`config.mk`:
```
export PLATFORM = ihp-sg13g2
export DESIGN_NAME = fetch_align_ctrl
export DESIGN_NICKNAME = d
export VERILOG_FILES = /design/src/rtl/fetch_align_ctrl.sv
export SDC_FILE = /design/constraint.sdc
export NUM_CORES = 1
export LEC_CHECK = 0
export ABC_AREA = 1
export BUFFER_PORTS_ARGS = -buffer_cell sg13g2_buf_2
export CAP_MARGIN = 20
export CORE_MARGIN = 25
export CORE_UTILIZATION = 55
export CTS_CLUSTER_SIZE = 8
export DETAILED_ROUTE_END_ITERATION = 8
export PLACE_DENSITY = 0.8
export SKIP_CTS_REPAIR_TIMING = 1
export SYNTH_ARGS = -nofsm -noshare
export SYNTH_HDL_FRONTEND = slang
export SYNTH_SLANG_ARGS = --single-unit
```
`constraint.sdc`:
```
create_clock -name clk -period 3.65 [get_ports clk]
set_input_delay 0.365 -clock clk [delete_from_list [all_inputs] [get_ports clk]]
set_output_delay 0.365 -clock clk [all_outputs]
set_load 0.02 [all_outputs]
```
`src/rtl/fetch_align_ctrl.sv`:
```
// Fetch alignment buffer: splits 32-bit fetch words into RV32/RV32C instructions.
// Optional build macro: FETCH_ALIGN_ILLEGAL_EN (flags all-zero decompressor results).
module fetch_align_ctrl #(
    parameter logic [31:0] RESET_PC = 32'h0000_0000,
    parameter int unsigned BUF_HW   = 4
) (
    input  logic        clk,
    input  logic        rst_n,
    input  logic        redirect_valid,
    input  logic [31:0] redirect_pc,
    output logic        fetch_req,
    output logic [31:0] fetch_addr,
    input  logic        fetch_gnt,
    input  logic        fetch_ack,
    input  logic [31:0] fetch_data,
    output logic [15:0] dec_inst16,
    input  logic [31:0] dec_inst32,
    output logic        inst_valid,
    input  logic        inst_ready,
    output logic [31:0] inst_out,
    output logic [31:0] inst_pc,
    output logic        inst_is_c,
    output logic        inst_illegal
);

    localparam int unsigned FW = 16 * BUF_HW;

    logic [15:0]   hw_buf  [BUF_HW];
    logic [15:0]   buf_nxt [BUF_HW];
    logic [FW-1:0] flat;
    logic [FW-1:0] shifted;
    logic [2:0]    hw_cnt;
    logic [2:0]    cnt_nxt;
    logic [2:0]    shift;
    logic [2:0]    keep;
    logic [2:0]    add;
    logic [31:0]   fetch_pc;
    logic [31:0]   cur_pc;
    logic          outstanding;
    logic          drop_ack;
    logic          skip_lo;
    logic          started;
    logic [15:0]   h0;
    logic          is16;
    logic          consume;
    logic          ack_ok;
    logic          fire;
    logic          unused_pc0;

    assign unused_pc0 = redirect_pc[0];

    assign h0      = hw_buf[0];
    assign is16    = (h0[1:0] != 2'b11);
    assign inst_valid = !redirect_valid &&
                        (is16 ? (hw_cnt >= 3'd1)
                              : (hw_cnt >= 3'd2));
    assign consume = inst_valid && inst_ready;
    assign shift   = !consume ? 3'd0 : (is16 ? 3'd1 : 3'd2);
    assign keep    = hw_cnt - shift;
    assign ack_ok  = fetch_ack && outstanding && !drop_ack;
    assign add     = !ack_ok ? 3'd0 : (skip_lo ? 3'd1 : 3'd2);
    assign cnt_nxt = keep + add;

    assign fetch_req  = started && !outstanding &&
                        (hw_cnt <= 3'd2) && !redirect_valid;
    assign fetch_addr = fetch_pc;
    assign fire       = fetch_req && fetch_gnt;

    assign dec_inst16 = h0;
    assign inst_out   = is16 ? dec_inst32 : {hw_buf[1], h0};
    assign inst_pc    = cur_pc;
    assign inst_is_c  = inst_valid && is16;

`ifdef FETCH_ALIGN_ILLEGAL_EN
    assign inst_illegal = inst_valid && is16 &&
                          (dec_inst32 == 32'b0);
`else
    assign inst_illegal = 1'b0;
`endif

    // Drop consumed halfwords, then append returned ones at the new tail.
    always_comb begin
        for (int i = 0; i < BUF_HW; i++) begin
            flat[16*i +: 16] = hw_buf[i];
        end
        shifted = flat >> {shift, 4'b0000};
        for (int i = 0; i < BUF_HW; i++) begin
            buf_nxt[i] = shifted[16*i +: 16];
            if (ack_ok) begin
                if (skip_lo) begin
                    if (3'(i) == keep) begin
                        buf_nxt[i] = fetch_data[31:16];
                    end
                end else begin
                    if (3'(i) == keep) begin
                        buf_nxt[i] = fetch_data[15:0];
                    end
                    if (3'(i) == keep + 3'd1) begin
                        buf_nxt[i] = fetch_data[31:16];
                    end
                end
            end
        end
    end

    // Buffer, PCs and fetch bookkeeping; redirect overrides everything.
    always_ff @(posedge clk or negedge rst_n) begin
        if (!rst_n) begin
            for (int i = 0; i < BUF_HW; i++) begin
                hw_buf[i] <= 16'h0000;
            end
            hw_cnt      <= 3'd0;
            outstanding <= 1'b0;
            drop_ack    <= 1'b0;
            skip_lo     <= RESET_PC[1];
            cur_pc      <= RESET_PC;
            fetch_pc    <= {RESET_PC[31:2], 2'b00};
            started     <= 1'b0;
        end else begin
            started <= 1'b1;
            if (redirect_valid) begin
                hw_cnt      <= 3'd0;
                cur_pc      <= {redirect_pc[31:1], 1'b0};
                fetch_pc    <= {redirect_pc[31:2], 2'b00};
                skip_lo     <= redirect_pc[1];
                outstanding <= outstanding && !fetch_ack;
                drop_ack    <= outstanding && !fetch_ack;
            end else begin
                hw_buf <= buf_nxt;
                hw_cnt <= cnt_nxt;
                cur_pc <= cur_pc + {28'b0, shift, 1'b0};
                if (fire) begin
                    outstanding <= 1'b1;
                    fetch_pc    <= fetch_pc + 32'd4;
                end else if (fetch_ack && outstanding) begin
                    outstanding <= 1'b0;
                    drop_ack    <= 1'b0;
                end
                if (ack_ok && skip_lo) begin
                    skip_lo <= 1'b0;
                end
            end
        end
    end

endmodule

```
# == After elaboration in Yosys (flattened, before gate mapping) ==
# Index checks and enable logic that the tools add are counted.
# totals
reg_bits,135
input_bits,102
output_inout_bits,116
# classes
add_sub_neg,5
magnitude_cmp,3
eq_ne,8
n_shift,1
mux,37
reduce_logical,22
# ops
cell,count
$mux W16,20
$mux W32,4
$shr A64 B6 Y64,1
$add A32 B3 Y32,1
$add A32 B3 Y32 const B,1
$eq A2 B3 Y1 const A,4
$logic_and A1 B1 Y1,11
$mux W1,8
$mux W2,4
$eq A1 B3 Y1 const A,2
$logic_not A3 Y1,2
$reduce_bool A2 Y1,3
$logic_not A1 Y1,4
$ne A2 B2 Y1 const B,2
$add A3 B1 Y3 const B,1
$add A3 B2 Y3,1
$ge A3 B1 Y1 const B,1
$ge A3 B2 Y1 const B,1
$le A3 B2 Y1 const B,1
$mux W3,1
$reduce_bool A3 Y1,1
$sub A3 B2 Y3,1
$reduce_and A2 Y1,1

# == Depth between registers and ports, before layout ==
# Gate-level depths: netlist of run 1.
# logic_depth
ltp_word,11
mapped_depth,30

# == Worst setup path after synthesis of run 1 ==
# No wires, ideal clock.
# synth_path
path_type,register to register
start,register fetch_pc[3] (netlist: fetch_addr[3])
end,register fetch_pc[31] (netlist: fetch_addr[31])
setup_time_ps,118
arrival_ps,2649
path_slack_ps,884
path_stages_with_launch,31
path_buffers,0
synth_period_minus_slack_ps,2766
cell_sequence,dfrbpq_1 > nand2_2 > nor2b_1 > nand2_2 > nor2b_1 > nand2_1 > nor2_1 > nand2_1 > nor2_1 > nand2_2 > nor2_1 > nand2_1 > nor2_1 > nand2_2 > nor2_2 > nand2_1 > nor2_2 > nand2_2 > nor2_2 > nand2_1 > nor2_2 > nand2_2 > nor2_2 > nand3_1 > nor2_1 > nand3_1 > inv_1 > nand2_1 > nand2b_1 > nand3_1 > nand2_1
# synth_between
elab_chain_cells,3
# synth_lines
item,line_no,rtl
"start, declared",37,logic [31:0] fetch_pc;
"start signal, assigned",117,"fetch_pc <= {RESET_PC[31:2], 2'b00};"
"start signal, assigned",124,"fetch_pc <= {redirect_pc[31:2], 2'b00};"
"start signal, assigned",134,fetch_pc <= fetch_pc + 32'd4;
$add A32 B3 Y32,134,
$mux W32,132,if (fire) begin
$mux W32,121,if (redirect_valid) begin
# Every way passes these cells. The select of a mux whose other input is x is not followed.
# A chain may end at the register's enable or synchronous reset.

# == Worst setup path after layout of run 1 ==
# Same ends and word-level chain as after synthesis.

==> results.cfg, run 1 <==
[clocking]
worstSkewPairLatency_ps = 370
cts_root_buf = buf_8
htree_levels = 5
cts_buffers = 49
cts_buffer_depth = 3
cts_sinks = 132
cts_tree = done
clk_pin_slew_ps = 30

[placement]
gp_congestion = 0.5513
dp_hpwl_um = 40650
dp_slack_ps = 302.5
place_inst = 1718
io_buffers = 212
postPlaceCellArea_um2 = 19950

[logic_synthesis]
synth_cells = 1467
synthFlopType = dfrbpq_1
yosys.area.top_type_share = 0.3631
netlist_area_um2 = 17820
synth-xor-area-share = 0.01141
syn_avg_cell_area_um2 = 12.14
synth_warnings = 1
synth_compound_area_frac = 0.2475
synth_top_cell_by_area = dfrbpq_1
netlist_top_cells_area = dfrbpq_1, nand2_1, o21ai_1
synth_cell_types = 31
synthSimpleGateAreaFrac = 0.2653
ys_seq_elements = 132
muxShareOfSynthArea = 0.009168
synth_comb_area_leader = simple AND/OR/NAND/NOR gates
ys_seq_area_frac = 0.3631

[floorplan]
row_count = 47
die_x_um = 230.0
nWellTaps = 0
num_io_pins = 218
start_util = 0.5586
dieArea_um2 = 52890
die_h_um = 230.0
core-area_um2 = 31890

[critical_path]
crit_path_frequent_cell = nand2_1
end_kind = flip-flop
worstSetupStartpointType = flip-flop
critical_path_arrival_ps = 3470
critical_path.slowest_cell = dfrbpq_1
critPathMaxFanout = 4
crit_family = simple AND/OR/NAND/NOR gates
crit_required_ps = 3900
cp_num_buf_inv = 1
critPathMaxStageDelay_ps = 220
path_class = reg -> reg

[layout]
area_growth_pct = 20.76
finalNonFillerCells = 1774
drive_gt1_frac = 0.1612
final_core_util = 0.6745
fillers = 1664
diodes = 0
nets = 1874
final_cell_area_um2 = 21510

[timing]
maxSlewViolCount = 0
worst_slack_ps = 426.1
fin_crit_ps = 3224
hold_viol_final = 0
drv_fanout = 1
max_freq_ghz = 0.3102
finalSetupViolations = 0
holdWs_ps = 164.6
period_share = 0.8833
timing.setup.tns_ps = 0
rsz0062_at_grt = no
skew_ps = 11.20
slew-limit-headroom = 0.7793
worstMarginPinSlew_ps = 553.5

[status]
status = finished with violations
violations = fanout limit

[route]
vias_per_cell = 6.563
vias = 11640
ant_nets = 0
wl_um = 51080
drc = 0
first_iter_violations = 893
wl_per_cell_um = 28.79
firstDrtPassIters = 5

[global_route]
gr-total-overflow = 0
antenna_found_initial = 0
grt_pass1_wl_um = 76130
grt_pass1_vias = 11160
grt_max_degree = 17
grt_use_total = 0.1245

[worst_hold_path]
hp-class = in -> reg

[power_and_ir_drop]
power_density_nw_per_um2 = 272.3
p_total_mw = 5.857
vdd_drop_max_mv = 7.054
power.leakage_nw = 780.0

[run]
drv_cap = 0
-- cells in the mapped netlist (8+ instances only) --
| master | n |
|---|---|
| a21oi_1 | 72 |
| nor3_1 | 23 |
| nand2_1 | 370 |
| nand2_2 | 8 |
| nor2_1 | 74 |
| xnor2_1 | 12 |
| a221oi_1 | 43 |
| buf_1 | 114 |
| inv_1 | 160 |
| a22oi_1 | 107 |
| dfrbpq_1 | 132 |
| mux2_1 | 9 |
| a21o_1 | 29 |
| o21ai_1 | 175 |
| nand3_1 | 69 |
| nand2b_1 | 30 |
-- logic make-up after synthesis --
group	Yosys count
simple gates	601
compound gates	427
buf+inv	282
flops	132
xor+xnor	14
mux	9
other cells	2
-- routing by layer --
| layer | routed length (um) | part of all wire | GRT usage | vias up |
|---|---|---|---|---|
| Metal1 | - | - | - | 5647 |
| Metal2 | 22760 | 0.45 | 0.2854 | 5375 |
| Metal3 | 25130 | 0.49 | 0.2169 | 602 |
| Metal4 | 3085 | 0.060 | 0.002010 | 19 |
| Metal5 | 110 | 0.0022 | 0.0003320 | - |
-- cells in the final DEF (no fill, tap or decap), drive strengths merged --
master,Yosys,layout
buf,120,420
nor3,28,28
xor2,2,2
a21oi,73,73
inv,162,166
nand4,5,5
tiehi,1,1
nor2,79,79
a21o,29,29
nor2b,7,7
o21ai,175,175
nand3b,2,2
xnor2,12,12
dfrbpq,132,132
nand2b,30,30
and2,2,2
or2,1,1
mux2,9,9
tielo,1,4
nand3,69,69
a22oi,107,107
a221oi,43,43
nand2,378,378
-- flip-flops by register name, summed over array words and instances, names as in the netlist --
register,flops
started,1
inst_pc,31
dec_inst16,16
fetch_addr,30
outstanding,1
hw_cnt,3
skip_lo,1
drop_ack,1
flat,48
-- layout make-up --
type	instances	area (um2)	share of cell area
Sequential cell	132	6467	0.3006
Clock inverter	4	21.77	0.001012
Inverter	162	889.1	0.04133
Multi-Input combinational cell	1051	9511	0.4421
Tie cell	5	36.29	0.001687
Timing Repair Buffer	371	3084	0.1434
Clock buffer	49	1504	0.06992
-- worst paths after layout --
check | from | end | slack (ps) | depth (start not counted)
max in group asynchronous | rst_n | flat[61] | 2460 | 5
min in group asynchronous | rst_n | inst_pc[15] | 220 | 1
worst max-delay path | fetch_addr[3] | fetch_addr[31] | 430 | 30
worst min register to register | skip_lo | skip_lo | 320 | 2
worst min-delay path | fetch_ack | outstanding | 160 | 2
worst max register to register | fetch_addr[3] | fetch_addr[31] | 430 | 30
-- worst reg2reg max path, delay by kind of cell (launching register included) --
| kind | cells | stage delay (ps) |
|---|---|---|
| buf+inv | 1 | 70 |
| flops | 1 | 220 |
| simple gates | 29 | 2810 |
-- where the power goes --
part	total, mW	internal, mW	switching, mW
Clock	1.86	1.30	0.562
Sequential	2.42	2.25	0.163
Combinational	1.58	0.589	0.989
Total	5.86	4.14	1.71
Note: power is estimated with default switching activity, not from simulation.
==> inputs of run 2 (changes only) <==
--- a/config.mk
+++ b/config.mk
@@ -8,6 +8,7 @@
 export ABC_AREA = 1
 export BUFFER_PORTS_ARGS = -buffer_cell sg13g2_buf_2
 export CAP_MARGIN = 20
+export CORE_ASPECT_RATIO = 1.1
 export CORE_MARGIN = 25
 export CORE_UTILIZATION = 55
 export CTS_CLUSTER_SIZE = 8
==> results.cfg, run 2 (synthesized netlist as in run 1, its figures left out) <==
[worst_hold_path]
hold_depth = 2
hold_start = fetch_ack
hp-class = in -> reg

[critical_path]
cp_num_buf_inv = 1
end_kind = flip-flop
reg2reg_slack_ps = 330
critical_path_cell_count = 17
worstSetupStartpointType = flip-flop
reg2reg_from = dec_inst16[1]
critPathMaxFanout = 8
critPathMaxStageDelay_ps = 270
crit_required_ps = 3900
cp-startpoint = dec_inst16[1]
reg2regPathDepth = 17
crit_path_frequent_cell = nor3_2
critical_path.slowest_cell = dfrbpq_1
path_class = reg -> reg
crit_family = simple AND/OR/NAND/NOR gates
r2r-end = inst_pc[31]
endpoint = inst_pc[31]
crit_chain = nand2_2, buf_1, a21oi_2, nand4_1, nor3_2, nand4_1, nor3_2, nand4_1, nor3_2, nand3_1, nor3_2, nand3_1, nor3_2, nand2_1, nand2_1, nand3_1, nand2_1
critical_path_arrival_ps = 3570

[placement]
dp_slack_ps = 325.2
io_buffers = 212
gp_congestion = 0.6175
dp_hpwl_um = 38600

[layout]
largest_reg_flops = 48
layout_commonest_cell = nand2_1
diodes = 0
nets = 1874
drive_gt1_frac = 0.1607
area_growth_pct = 20.72
final_cell_mix = nand2_1, buf_2, o21ai_1
fillers = 1634

[run]
drv_cap = 0

[timing]
hold_viol_final = 0
max_freq_ghz = 0.3012
period_share = 0.9096
finalSetupViolations = 0
timing.setup.tns_ps = 0
maxSlewViolCount = 0
rsz0062_at_grt = no
fin_crit_ps = 3320
slew-limit-headroom = 0.8379
worstMarginPinSlew_ps = 406.5
worst_slack_ps = 329.9
drv_fanout = 1
skew_ps = 6.656

[floorplan]
dieArea_um2 = 52910
nWellTaps = 0
num_io_pins = 218
die_h_um = 238.8
row_count = 49
core-area_um2 = 31650
start_util = 0.5629
die_x_um = 221.6

[global_route]
grt_pass1_wl_um = 75120
gr-total-overflow = 0
grt_pass1_vias = 11140
grt_use_total = 0.1210
antenna_found_initial = 0
grt_max_degree = 17

[clocking]
worstSkewPairLatency_ps = 370
cts_sinks = 132
cts_buffers = 49
clk_pin_slew_ps = 30
cts_root_buf = buf_8
cts_tree = done
cts_buffer_depth = 3
htree_levels = 5

[route]
wl_um = 49060
firstDrtPassIters = 5
ant_nets = 0
wl_per_cell_um = 27.65
first_iter_violations = 1031
drc = 0
vias_per_cell = 6.425
vias = 11400

[status]
status = finished with violations
violations = fanout limit

[power_and_ir_drop]
power.leakage_nw = 766.4
vdd_drop_max_mv = 10.75
power_density_nw_per_um2 = 270.3
[run 2: final cells by class]
cell class	count	area, um2	area share
Sequential cell	132	6467	0.3007
Clock inverter	4	21.77	0.001012
Clock buffer	49	1504	0.06994
Inverter	162	889.1	0.04134
Timing Repair Buffer	371	3077	0.1431
Tie cell	5	36.29	0.001687
Multi-Input combinational cell	1051	9511	0.4423
[run 2: worst reg2reg max path, stage by stage, from the launching register on]
cell,delay (ps)
dfrbpq_1,270
nand2_2,190
buf_1,170
a21oi_2,160
nand4_1,250
nor3_2,200
nand4_1,220
nor3_2,210
nand4_1,260
nor3_2,180
nand3_1,220
nor3_2,190
nand3_1,260
nor3_2,180
nand2_1,100
nand2_1,50
nand3_1,70
nand2_1,40
[run 2: power by group]
part	internal, mW	switching, mW
registers	2.25	0.148
logic	0.586	0.952
clock network	1.30	0.572
[run 2: through the flow]
step / total power, mW / area, um2 / util / hold WS, ps / std cells
floorplan: 3.396 / 17840 / - / 270.9 / 1470
global placement: 3.876 / 19970 / 0.6308 / 288.1 / 1720
detailed placement: 3.923 / 19970 / 0.6308 / 293.6 / 1720
CTS: 5.801 / 21490 / 0.6790 / 137.3 / 1773
global route: 6.069 / 21510 / 0.6795 / 131.7 / 1774
finish: 5.813 / 21510 / 0.6795 / 153.9 / 1774
[run 2: worst min-delay path by stage]
stage	slack [ps]	to
6_report	150	outstanding
5_1_grt	130	outstanding
4_1_cts	140	outstanding
3_5_place_dp	290	drop_ack
3_3_place_gp	290	drop_ack
2_1_floorplan	270	drop_ack
[run 2: routing by layer]
layer,track usage,vias to the layer above,share of wire,routed length (um)
Metal2,0.2888,5195,0.47,23270
Metal1,-,5647,-,-
Metal4,0.004832,8,0.063,3082
Metal5,0,-,0.00065,32
Metal3,0.1990,548,0.46,22670
==> inputs of run 3 (changes only) <==
--- a/config.mk
+++ b/config.mk
@@ -8,12 +8,14 @@
 export ABC_AREA = 1
 export BUFFER_PORTS_ARGS = -buffer_cell sg13g2_buf_2
 export CAP_MARGIN = 20
+export CELL_PAD_IN_SITES_DETAIL_PLACEMENT = 2
+export CELL_PAD_IN_SITES_GLOBAL_PLACEMENT = 2
 export CORE_ASPECT_RATIO = 1.1
 export CORE_MARGIN = 25
-export CORE_UTILIZATION = 55
+export CORE_UTILIZATION = 34
 export CTS_CLUSTER_SIZE = 8
 export DETAILED_ROUTE_END_ITERATION = 8
-export PLACE_DENSITY = 0.8
+export PLACE_DENSITY_LB_ADDON = 0.1
 export SKIP_CTS_REPAIR_TIMING = 1
 export SYNTH_ARGS = -nofsm -noshare
 export SYNTH_HDL_FRONTEND = slang
==> results.cfg, run 3 (synthesized netlist as in run 1, its figures left out) <==
[layout]
diodes = 0
finalNonFillerCells = 1782
area_growth_pct = 21.11
final_cell_area_um2 = 21580
largest_reg_flops = 48
final_cell_mix = nand2_1, buf_2, o21ai_1
nets = 1882
final_core_util = 0.4167
fillers = 3688
layout_commonest_cell = nand2_1
drive_gt1_frac = 0.1627

[route]
first_iter_violations = 592
wl_per_cell_um = 34.15
vias_per_cell = 6.312
drc = 0
firstDrtPassIters = 5
vias = 11250
ant_nets = 0
wl_um = 60850

[timing]
skew_ps = 7.157
max_freq_ghz = 0.3041
rsz0062_at_grt = no
finalSetupViolations = 0
fin_crit_ps = 3288
period_share = 0.9009
slew-limit-headroom = 0.7923
holdWs_ps = 151.3
timing.setup.tns_ps = 0
hold_viol_final = 0
drv_fanout = 1
maxSlewViolCount = 0
worst_slack_ps = 361.6
worstMarginPinSlew_ps = 520.7

[worst_hold_path]
hold_start = fetch_ack
hp-class = in -> reg

[critical_path]
end_kind = flip-flop
path_class = reg -> reg
critPathMaxStageDelay_ps = 260
crit_chain = nand2_2, nand2_2, nand2_1, nand3_1, a21oi_2, nand4_1, nor3_2, nand4_1, buf_2, nor3_2, nand4_1, nor3_2, nand3_1, nor3_2, nand3_1, nor3_2, nand2_1, nand2_1, nand3_1, nand2_1
crit_required_ps = 3910
critical_path_arrival_ps = 3550
crit_path_frequent_cell = nor3_2
reg2reg_from = dec_inst16[1]
critPathMaxFanout = 7
cp_num_buf_inv = 1
critical_path.slowest_cell = nand4_1
cp-startpoint = dec_inst16[1]
worstSetupStartpointType = flip-flop
crit_family = simple AND/OR/NAND/NOR gates

[global_route]
antenna_found_initial = 0
grt_pass1_wl_um = 90780
grt_use_total = 0.1011
gr-total-overflow = 0
grt_max_degree = 17
grt_pass1_vias = 12030

[power_and_ir_drop]
power_density_nw_per_um2 = 272.9
p_total_mw = 5.889
vdd_drop_max_mv = 6.243
power.leakage_nw = 1947

[floorplan]
row_count = 63
num_io_pins = 218
dieArea_um2 = 77820
nWellTaps = 0
start_util = 0.3441
die_h_um = 290.1
core-area_um2 = 51780
die_x_um = 268.3

[clocking]
cts_buffer_depth = 3
cts_buffers = 49
cts_root_buf = buf_8
clk_pin_slew_ps = 30
worstSkewPairLatency_ps = 380
cts_sinks = 132
cts_tree = done
htree_levels = 5

[placement]
place_inst = 1722
gp_congestion = 0.5423
io_buffers = 212
dp_hpwl_um = 48600
dp_slack_ps = 201.0
postPlaceCellArea_um2 = 19980

[status]
violations = fanout limit
status = finished with violations

[run]
drv_cap = 0
==> run 3: worst paths after layout <==
kind                                        to  slack [ps]  cells after the start
worst max-delay path               inst_pc[31]         360                     20
worst min-delay path               outstanding         150                      2
worst max register to register     inst_pc[31]         360                     20
worst min register to register        drop_ack         300                      2
max in group asynchronous           inst_pc[7]        2450                      5
min in group asynchronous       dec_inst16[14]         260                      1
==> run 3: cell type report <==
type | count | area [um2] | area share
clock buffers | 49 | 1504 | 0.06971
repair buffers | 379 | 3141 | 0.1456
inverters | 162 | 889.1 | 0.04120
flip-flops and latches | 132 | 6467 | 0.2997
clock inverters | 4 | 21.77 | 0.001009
multi-input cells | 1051 | 9518 | 0.4411
tie cells | 5 | 36.29 | 0.001682
==> run 3: where the power goes <==
group          internal, mW  switching (mW)
Sequential             2.25           0.155
Clock                  1.30           0.587
Combinational         0.586            1.00
Total                  4.14            1.75
==> run 3: worst reg2reg max path: cells and delay by family, from the launching register on <==
family,cells,stage delay [ps]
buffers and inverters,1,120
AND/OR/NAND/NOR,18,2710
AO/OA/AOI/OAI,1,120
flip-flops,1,230
==> run 3: metal layers <==
layer,GRT usage,vias to the layer above,routed length [um]
Metal1,-,5655,-
Metal2,0.2660,5415,34350
Metal3,0.1490,176,25090
Metal4,0.001596,2,1393
Metal5,0,-,11
